### config.mk
export PLATFORM = ihp-sg13g2
export DESIGN_NAME = raster_core_multirow
export DESIGN_NICKNAME = d
export VERILOG_FILES = /design/src/rtl/raster_core_multirow.sv
export SDC_FILE = /design/constraint.sdc
export NUM_CORES = 2
export LEC_CHECK = 0
export ABC_AREA = 1
export CORE_MARGIN = 30
export CORE_UTILIZATION = 35
export DETAILED_ROUTE_END_ITERATION = 7
export DONT_BUFFER_PORTS = 1
export HOLD_SLACK_MARGIN = 0.08
export SYNTH_ARGS = -nofsm -noshare
export SYNTH_HDL_FRONTEND = slang
export SYNTH_SLANG_ARGS = --single-unit
### constraint.sdc
create_clock -name clk -period 4.41 [get_ports clk]
set_input_delay 0.441 -clock clk [delete_from_list [all_inputs] [get_ports clk]]
set_output_delay 0.441 -clock clk [all_outputs]
set_load 0.02 [all_outputs]
### src/rtl/raster_core_multirow.sv
// raster_core_multirow
//   Scanline rasteriser core owning NUM_ROWS consecutive scanlines
//   (global rows CORE_ID*NUM_ROWS .. CORE_ID*NUM_ROWS+NUM_ROWS-1). A
//   {triangle id, depth} line buffer lives in an external simple-dual-port
//   BRAM. Triangles arrive as 10-word packets; covered pixels are
//   depth-tested and written. An end packet streams the id buffer out
//   and clears it.
//
// Ports
//   clk, reset             clock, synchronous active-high reset
//   s_valid/s_data/s_ready triangle packet stream (32-bit words)
//   m_valid/m_ready        writeback stream handshake
//   m_data                 {global_row[3:0], id[11:0]}
//   m_last                 final writeback beat
//   rch_en/rch_addr        BRAM read port, rch_data valid BRAM_LATENCY later
//   rch_data               BRAM read data {4'b0, id, z}
//   wch_en/wch_addr        BRAM write port
//   wch_data               BRAM write data {4'b0, id, z}
module raster_core_multirow #(
   parameter int unsigned CORE_ID      = 0,
   parameter int unsigned NUM_ROWS     = 2,
   parameter int unsigned X_MAX        = 400,
   parameter int unsigned BRAM_LATENCY = 2,
   parameter logic [31:0] LAMBDA_ONE   = 32'h0001_0000,
   parameter int unsigned ADDR_W       = 10
) (
   input  logic              clk,
   input  logic              reset,
   input  logic              s_valid,
   input  logic [31:0]       s_data,
   output logic              s_ready,
   output logic              m_valid,
   input  logic              m_ready,
   output logic [15:0]       m_data,
   output logic              m_last,
   output logic              rch_en,
   output logic [ADDR_W-1:0] rch_addr,
   input  logic [31:0]       rch_data,
   output logic              wch_en,
   output logic [ADDR_W-1:0] wch_addr,
   output logic [31:0]       wch_data
);

   localparam int unsigned NPIX     = NUM_ROWS * X_MAX;
   localparam int unsigned ROW_BASE = CORE_ID * NUM_ROWS;
   localparam int unsigned XW       = $clog2(X_MAX + BRAM_LATENCY + 2);
   localparam int unsigned RW       = $clog2(NUM_ROWS + 1);
   localparam int unsigned CW       = $clog2(BRAM_LATENCY + 1);

   typedef enum logic [2:0] {
      S_CLEAR,
      S_IDLE,
      S_PREP,
      S_RASTER,
      S_WB_WAIT,
      S_WB_OUT
   } state_t;

   state_t            state_q;
   logic [3:0]        wcnt_q;
   logic [5:0]        y_start_q, y_end_q;
   logic              end_q;
   logic [11:0]       id_q;
   logic [31:0]       l0_q, l1_q, l0dx_q, l0dy_q, l1dx_q, l1dy_q;
   logic [15:0]       z0_q, zdx_q, zdy_q;
   logic [RW-1:0]     r_q;
   logic [XW-1:0]     x_q;
   logic [ADDR_W-1:0] a_q;
   logic [CW-1:0]     cnt_q;
   logic [31:0]       lam0_q, lam1_q;
   logic [15:0]       zacc_q;
   logic [ADDR_W-1:0] rbase_q;

   logic              s_ready_q, m_valid_q, m_last_q;
   logic [15:0]       m_data_q;
   logic              rch_en_q, wch_en_q;
   logic [ADDR_W-1:0] rch_addr_q, wch_addr_q;
   logic [31:0]       wch_data_q;

   logic [31:0]       gy_d, first_r_d;
   logic              first_ok_d, next_ok_d;
   logic [32:0]       lam_sum_d;
   logic              inside_d, eval_d, wr_hit_d;
   logic [ADDR_W-1:0] pix_addr_d;
   logic              unused_d;

   assign s_ready  = s_ready_q;
   assign m_valid  = m_valid_q;
   assign m_data   = m_data_q;
   assign m_last   = m_last_q;
   assign rch_en   = rch_en_q;
   assign rch_addr = rch_addr_q;
   assign wch_en   = wch_en_q;
   assign wch_addr = wch_addr_q;
   assign wch_data = wch_data_q;

   assign unused_d = ^{rch_data[31:28], s_data[19:13]};

   always_comb begin
      gy_d      = 32'(ROW_BASE) + 32'(r_q);
      // Owned rows are contiguous, so the first covered one is simply
      // max(y_start, ROW_BASE) provided it is still owned and <= y_end.
      first_r_d = '0;
      if (32'(y_start_q) > 32'(ROW_BASE))
         first_r_d = 32'(y_start_q) - 32'(ROW_BASE);
      first_ok_d = (first_r_d < NUM_ROWS) &&
                   ((32'(ROW_BASE) + first_r_d) <= 32'(y_end_q));
      next_ok_d  = ((32'(r_q) + 32'd1) < NUM_ROWS) &&
                   ((gy_d + 32'd1) <= 32'(y_end_q));
      lam_sum_d  = {lam0_q[31], lam0_q} + {lam1_q[31], lam1_q};
      inside_d   = !lam0_q[31] && !lam1_q[31] &&
                   ($signed(lam_sum_d) <= $signed({1'b0, LAMBDA_ONE}));
      // The read for pixel p leaves the register stage one cycle after it is
      // scheduled, so its data is back at x_q = p + BRAM_LATENCY + 1.
      eval_d     = x_q >= XW'(BRAM_LATENCY + 1);
      wr_hit_d   = eval_d && inside_d && (zacc_q > rch_data[15:0]);
      pix_addr_d = rbase_q + ADDR_W'(x_q) - ADDR_W'(BRAM_LATENCY + 1);
   end

   always_ff @(posedge clk) begin
      if (reset) begin
         state_q    <= S_CLEAR;
         wcnt_q     <= '0;
         y_start_q  <= '0;
         y_end_q    <= '0;
         end_q      <= 1'b0;
         id_q       <= '0;
         l0_q       <= '0;
         l1_q       <= '0;
         l0dx_q     <= '0;
         l0dy_q     <= '0;
         l1dx_q     <= '0;
         l1dy_q     <= '0;
         z0_q       <= '0;
         zdx_q      <= '0;
         zdy_q      <= '0;
         r_q        <= '0;
         x_q        <= '0;
         a_q        <= '0;
         cnt_q      <= '0;
         lam0_q     <= '0;
         lam1_q     <= '0;
         zacc_q     <= '0;
         rbase_q    <= '0;
         s_ready_q  <= 1'b0;
         m_valid_q  <= 1'b0;
         m_last_q   <= 1'b0;
         m_data_q   <= '0;
         rch_en_q   <= 1'b0;
         rch_addr_q <= '0;
         wch_en_q   <= 1'b0;
         wch_addr_q <= '0;
         wch_data_q <= '0;
      end else begin
         rch_en_q <= 1'b0;
         wch_en_q <= 1'b0;
         case (state_q)
            S_CLEAR: begin
               wch_en_q   <= 1'b1;
               wch_addr_q <= a_q;
               wch_data_q <= '0;
               if (a_q == ADDR_W'(NPIX - 1)) begin
                  a_q     <= '0;
                  state_q <= S_IDLE;
               end else begin
                  a_q <= a_q + ADDR_W'(1);
               end
            end

            S_IDLE: begin
               s_ready_q <= 1'b1;
               if (s_valid && s_ready_q) begin
                  case (wcnt_q)
                     4'd0: begin
                        y_start_q <= s_data[5:0];
                        y_end_q   <= s_data[11:6];
                        end_q     <= s_data[12];
                        id_q      <= s_data[31:20];
                     end
                     4'd1:    l0_q   <= s_data;
                     4'd2:    l1_q   <= s_data;
                     4'd3:    l0dx_q <= s_data;
                     4'd4:    l0dy_q <= s_data;
                     4'd5:    l1dx_q <= s_data;
                     4'd6:    l1dy_q <= s_data;
                     4'd7:    z0_q   <= s_data[15:0];
                     4'd8:    zdx_q  <= s_data[15:0];
                     default: zdy_q  <= s_data[15:0];
                  endcase
                  if (wcnt_q == 4'd9) begin
                     wcnt_q    <= '0;
                     s_ready_q <= 1'b0;
                     if (end_q) begin
                        a_q        <= '0;
                        x_q        <= '0;
                        r_q        <= '0;
                        cnt_q      <= '0;
                        rch_en_q   <= 1'b1;
                        rch_addr_q <= '0;
                        state_q    <= S_WB_WAIT;
                     end else if (first_ok_d) begin
                        r_q     <= RW'(first_r_d);
                        state_q <= S_PREP;
                     end
                  end else begin
                     wcnt_q <= wcnt_q + 4'd1;
                  end
               end
            end

            S_PREP: begin
               lam0_q  <= l0_q + l0dy_q * gy_d;
               lam1_q  <= l1_q + l1dy_q * gy_d;
               zacc_q  <= z0_q + zdy_q * gy_d[15:0];
               rbase_q <= ADDR_W'(32'(r_q) * X_MAX);
               x_q     <= '0;
               state_q <= S_RASTER;
            end

            S_RASTER: begin
               rch_en_q   <= x_q < XW'(X_MAX);
               rch_addr_q <= rbase_q + ADDR_W'(x_q);
               if (eval_d) begin
                  wch_en_q   <= wr_hit_d;
                  wch_addr_q <= pix_addr_d;
                  wch_data_q <= {4'b0, id_q, zacc_q};
                  lam0_q     <= lam0_q + l0dx_q;
                  lam1_q     <= lam1_q + l1dx_q;
                  zacc_q     <= zacc_q + zdx_q;
               end
               if (x_q == XW'(X_MAX + BRAM_LATENCY)) begin
                  if (next_ok_d) begin
                     r_q     <= r_q + RW'(1);
                     state_q <= S_PREP;
                  end else begin
                     state_q <= S_IDLE;
                  end
               end else begin
                  x_q <= x_q + XW'(1);
               end
            end

            S_WB_WAIT: begin
               if (cnt_q == CW'(BRAM_LATENCY)) begin
                  m_valid_q <= 1'b1;
                  m_data_q  <= {gy_d[3:0], rch_data[27:16]};
                  m_last_q  <= a_q == ADDR_W'(NPIX - 1);
                  state_q   <= S_WB_OUT;
               end else begin
                  cnt_q <= cnt_q + CW'(1);
               end
            end

            S_WB_OUT: begin
               if (m_ready) begin
                  // Clearing a and issuing the read of a+1 share this edge,
                  // giving the BRAM_LATENCY+2 cycle beat period.
                  m_valid_q  <= 1'b0;
                  m_last_q   <= 1'b0;
                  wch_en_q   <= 1'b1;
                  wch_addr_q <= a_q;
                  wch_data_q <= '0;
                  if (a_q == ADDR_W'(NPIX - 1)) begin
                     a_q     <= '0;
                     x_q     <= '0;
                     r_q     <= '0;
                     state_q <= S_IDLE;
                  end else begin
                     a_q        <= a_q + ADDR_W'(1);
                     rch_en_q   <= 1'b1;
                     rch_addr_q <= a_q + ADDR_W'(1);
                     cnt_q      <= '0;
                     if (x_q == XW'(X_MAX - 1)) begin
                        x_q <= '0;
                        r_q <= r_q + RW'(1);
                     end else begin
                        x_q <= x_q + XW'(1);
                     end
                     state_q <= S_WB_WAIT;
                  end
               end
            end

            default: state_q <= S_CLEAR;
         endcase
      end
   end

endmodule

**Yosys cells after proc, flatten, opt, wreduce, memory -nomap -nowiden**

Cells that the tools add are included.

- Bits in registers: 452
- Input port bits: 68
- Output and inout port bits: 73
- Logic and storage cells: 208

- $add $sub $neg: 15
- Multipliers: 4
- $lt $le $gt $ge: 9
- Equality and inequality tests: 32
- Muxes and demuxes: 75
- Bitwise gates (word level): 1
- Reductions and logical operators: 40

Operators with widths:

| kind | number |
|---|---|
| adder 32 bit | 4 |
| 2-to-1 mux 32 bit | 4 |
| case mux 32 bit (2 select lines) | 2 |
| case mux 32 bit (3 select lines) | 1 |
| 2-to-1 mux 10 bit | 9 |
| case mux 10 bit (3 select lines) | 3 |
| < comparator 32 x 2 -> 1 bit (second input constant) | 2 |
| multiplier 32 x 2 -> 32 bit | 2 |
| 2-to-1 mux 9 bit | 7 |
| case mux 9 bit (4 select lines) | 1 |
| AND reduction 3 bit | 12 |
| adder 32 x 32 -> 33 bit | 1 |
| less-or-equal comparator 33 x 18 -> 1 bit (second input constant) | 1 |
| adder 16 bit | 2 |
| less-or-equal comparator 32 x 6 -> 1 bit | 1 |
| 2-to-1 mux 2 bit | 16 |
| case mux 16 bit (2 select lines) | 1 |
| 2-to-1 mux 3 bit | 9 |
| != test 2 bit (second input constant) | 12 |
| equality test 9 bit (second input constant) | 2 |
| case mux 3 bit (6 select lines) | 1 |
| equality test 4 x 3 -> 1 bit (second input constant) | 4 |
| greater-than comparator 16 bit | 1 |
| multiplier 16 x 2 -> 16 bit | 1 |
| other kinds (42) | 77 |

**Logic depth before layout (Yosys ltp)**

- Word-level depth: 9
- Gate-level depth with buffers: 45
- Depth with buffers taken out: 44

**Least setup slack after synthesis**

OpenSTA, ideal clock, no wires.

- Kind: register to register
- Start point: register r_q[0]
- End point: register lam1_q[30]
- Setup time: 122 ps
- Data arrival time: 2842 ps
- Data required time: 4288 ps
- Path slack: 1447 ps
- Cell stages (with the launch flop): 44
- Buffers on the path: 2
- Clock period less this slack: 2963 ps
- Cell sequence: dfrbpq_1 > buf_8 > buf_16 > nand2_2 > o21ai_1 > xnor2_1 > nand2_2 > nor2_2 > nor2_2 > nand2_2 > nand2_2 > a21oi_2 > nand2_2 > nand2_2 > nand2_2 > nand2_2 > nand3_1 > nand2_2 > (+8 left out) > nand3_1 > nand2_2 > nand2_2 > nand2_2 > nand3_1 > nand2_2 > nand3_1 > nand2_2 > nand3_1 > nand2_2 > nand2_2 > nand2_1 > nand2b_2 > nand2_2 > nand2_2 > nand2b_2 > nand3_1 > a21oi_2

- Word-level cells in the longest chain between the ends: 3

Ends and longest elaborated chain:

| element | line | source |
|---|---|---|
| start, declared | 66 | `logic [RW-1:0] r_q;` |
| start signal, assigned | 202 | `r_q <= RW'(first_r_d);` |
| start signal, assigned | 233 | `r_q <= r_q + RW'(1);` |
| start signal, assigned | 275 | `r_q <= r_q + RW'(1);` |
| multiplier 32 x 2 -> 32 bit | 213 | `lam1_q <= l1_q + l1dy_q * gy_d;` |
| adder 32 bit | 213 |  |
| case mux 32 bit (2 select lines) | 157 | `case (state_q)` |
| end signal, assigned | 213 |  |
| end signal, assigned | 228 | `lam1_q <= lam1_q + l1dx_q;` |
| end, declared | 70 | `logic [31:0] lam0_q, lam1_q;` |

Every way passes these cells.
A chain may end at the register's enable or synchronous reset.

**Final worst setup path**

- Start point: register r_q[1]
- End point: register lam0_q[31]

- Word-level cells in the longest chain between the ends: 3

Ends and longest elaborated chain:

| element | line | source |
|---|---|---|
| multiplier 32 x 2 -> 32 bit | 212 | `lam0_q <= l0_q + l0dy_q * gy_d;` |
| adder 32 bit | 212 |  |
| case mux 32 bit (2 select lines) | 157 |  |
| end signal, assigned | 212 |  |
| end signal, assigned | 227 | `lam0_q <= lam0_q + l0dx_q;` |
| end, declared | 70 |  |

Every way passes these cells.

==> results.ini <==
[setup_path]
critPathLaunchType=register
crit_path_max_incr_delay_ps=330
crit_path_end_kind=register
crit_slowest_cell=dfrbpq_1
critPathRequiredTime_ps=4590
critical_path_class=register to register
critPathLaunch=r_q[1]
crit_path_frequent_cell=nand2_2
critical_path_arrival_ps=3960
timing.rr.start=r_q[1]
crit_fanout=8

[clock_tree]
clockBufferDepth=3
tritoncts=built
htree_levels=3
cts_root_buf=buf_16
clkSinkCount=446
cts_setup_buffers=0
cts-resized-gates=0
cts_inserted_buffers=65
clock_latency_ps=300
path_clk_slew_ps=30
postCtsHoldBufs=0

[power]
peakVddDrop_mv=7.007
p_leak_nw=6330
p_per_area_mw_per_mm2=147.8

[grt]
track_usage_pct=7.516
grt_max_degree=113
grt_pass1_vias=27472
grt_first_pass_wirelength_microns=188100
grt_antenna_before_repair=0
gr-total-overflow=0

[floorplan]
core_sq_mm=0.1587
start_util_pct=35.31
die_w_microns=460.1
tap_cells=0
fp.dieArea_sq_mm=0.2117
die_y_microns=460.1
ios=141
rows=105

[drt]
wl_microns=124900
drtAntennaViolNets=0
drc_errors=0
first_iter_violations=1335
wl_per_cell_microns=25.54
vias=28223
viasPerCell=5.769
drt-pass1-iter-count=5

[timing]
finalHoldViolCount=0
fin_crit_sh_pct=85.74
drv_fanout=0
drv_slew=0
setup_violations=0
fin_tns_setup_ps=0
tightest_slew_ps=777.1
period_needed_ps=3781
slew_headroom_pct=69.01
rsz0062_at_grt=no
clock_skew_ps=9.769
max_freq_ghz=0.2645

[logic_synthesis]
syn_area_sq_mm=0.05604
yosysMostFrequentCell=nand2_1
synth_commonest_cells=764 x nand2_1, 627 x a21oi_1, 598 x inv_1, 470 x o21ai_1, 446 x dfrbpq_1
synthTopCellsByArea=dfrbpq_1 39%, a21oi_1 10%, nand2_1 9.9%
ys_seq_area_share_pct=38.99
synth_cell_type_count=42
syn_area_per_cell_sq_um=12.68
yosysTopAreaCell=dfrbpq_1
synth_seq_cells=446
synth_top_cell_area_share_pct=38.99
synth_ff_type=dfrbpq_1
netlist_instances=4419
ys_warn_count=1

[finish]
register_area_sq_mm=0.02185
multi_input_area_sq_mm=0.02784
synthToLayoutAreaGrowth_pct=9.040
antenna_cells=0
fin_area_sq_mm=0.06110
nFillCells=10235
fin_util_pct=38.50
nNetsFinal=4961
layout-drive-gt1-share_pct=5.090

[outcome]
status=complete, no violations

[hold_path]
holdCritStartpoint=reset
min_path_type=primary input to register

[placed_design]
postPlaceCellArea_sq_mm=0.05815
port_buffers=0
dp_hpwl_microns=101700
gp_congestion=0.4850

[flow_run]
cap_violations=0

==> layer usage <==
layer	wire length, microns	vias up	track usage, %	part of all wire, %
Metal2	65050	12559	18.13	52
Metal5	37	-	0	0.030
Metal1	-	15051	-	-
Metal3	55420	604	12.31	44
Metal4	4414	9	0.1759	3.5
==> final cells by class <==
type,count,share of cell area [%]
multi-input cells,3074,45.57
flip-flops and latches,446,35.76
inverters,613,5.592
tie cells,452,5.369
clock buffers,65,4.825
repair buffers,241,2.874
clock inverters,1,0.01188
==> registers in the layout (all words and copies together) (netlist names), 6 cells and up <==
name	flops
l0_q	32
lam0_q	32
l0dy_q	32
l1dx_q	32
wch_data	28
m_data	14
y_end_q	6
zdx_q	16
id_q	12
rch_addr	10
y_start_q	6
zacc_q	16
wch_addr	10
x_q	9
lam1_q	32
l1_q	32
l1dy_q	32
zdy_q	16
a_q	10
z0_q	16
l0dx_q	32
==> power by group <==
group          switching (mW)  internal [mW]
sequential            0.00366           5.48
combinational           0.108         0.0248
clock                    1.26           2.14
total                    1.37           7.65
==> metrics by stage <==
step	worst slack, ps	power [mW]	std cells	hold WS (ps)
2_1_floorplan	1447	5.661	4869	266.1
3_3_place_gp	622.5	5.658	4826	277.6
3_5_place_dp	593.2	5.660	4826	281.4
4_1_cts	584.0	9.053	4892	162.1
5_1_grt	140.2	9.229	4892	163.0
6_report	628.9	9.029	4892	232.6
==> worst paths after layout <==
check                           depth (start not counted)    endpoint  slack, ps
worst max-delay path                                   39  lam0_q[31]        630
worst min-delay path                                    1     m_valid        230
worst max register to register                         39  lam0_q[31]        630
worst min register to register                          2  l0dy_q[31]        280
==> critical path: cells and delay by family (launching register included) <==
kind,cells,cell delay [ps]
AND/OR/NAND/NOR,33,2530
buffers and inverters,4,550
flip-flops,1,330
AO/OA/AOI/OAI,1,130
XOR/XNOR,1,120
==> cells by family after synthesis <==
| logic type | share of synthesized area (%) |
|---|---|
| AO/OA/AOI/OAI | 20.37 |
| XOR/XNOR | 4.766 |
| buffers and inverters | 11.29 |
| flip-flops | 38.99 |
| other | 0.02590 |
| AND/OR/NAND/NOR | 24.55 |
==> layout by cell type (no fill, tap or decap), types with 11 or more instances in the layout <==
cell type and count:
nand2_1 764, a21oi_1 627, inv_1 598, o21ai_1 470, dfrbpq_1 446, tiehi 446, nor2_1 312, buf_1 237
nand3_1 152, xnor2_1 140, nand2_2 121, nand2b_1 89, nor3_1 73, buf_16 65, nor2b_1 64, a221oi_1 53
xor2_1 44, a22oi_1 31, and2_1 22, nand3b_1 20, a21o_1 19, nor2_2 13, or2_1 11, nand2b_2 11
Power figures use the tool's default switching activity.
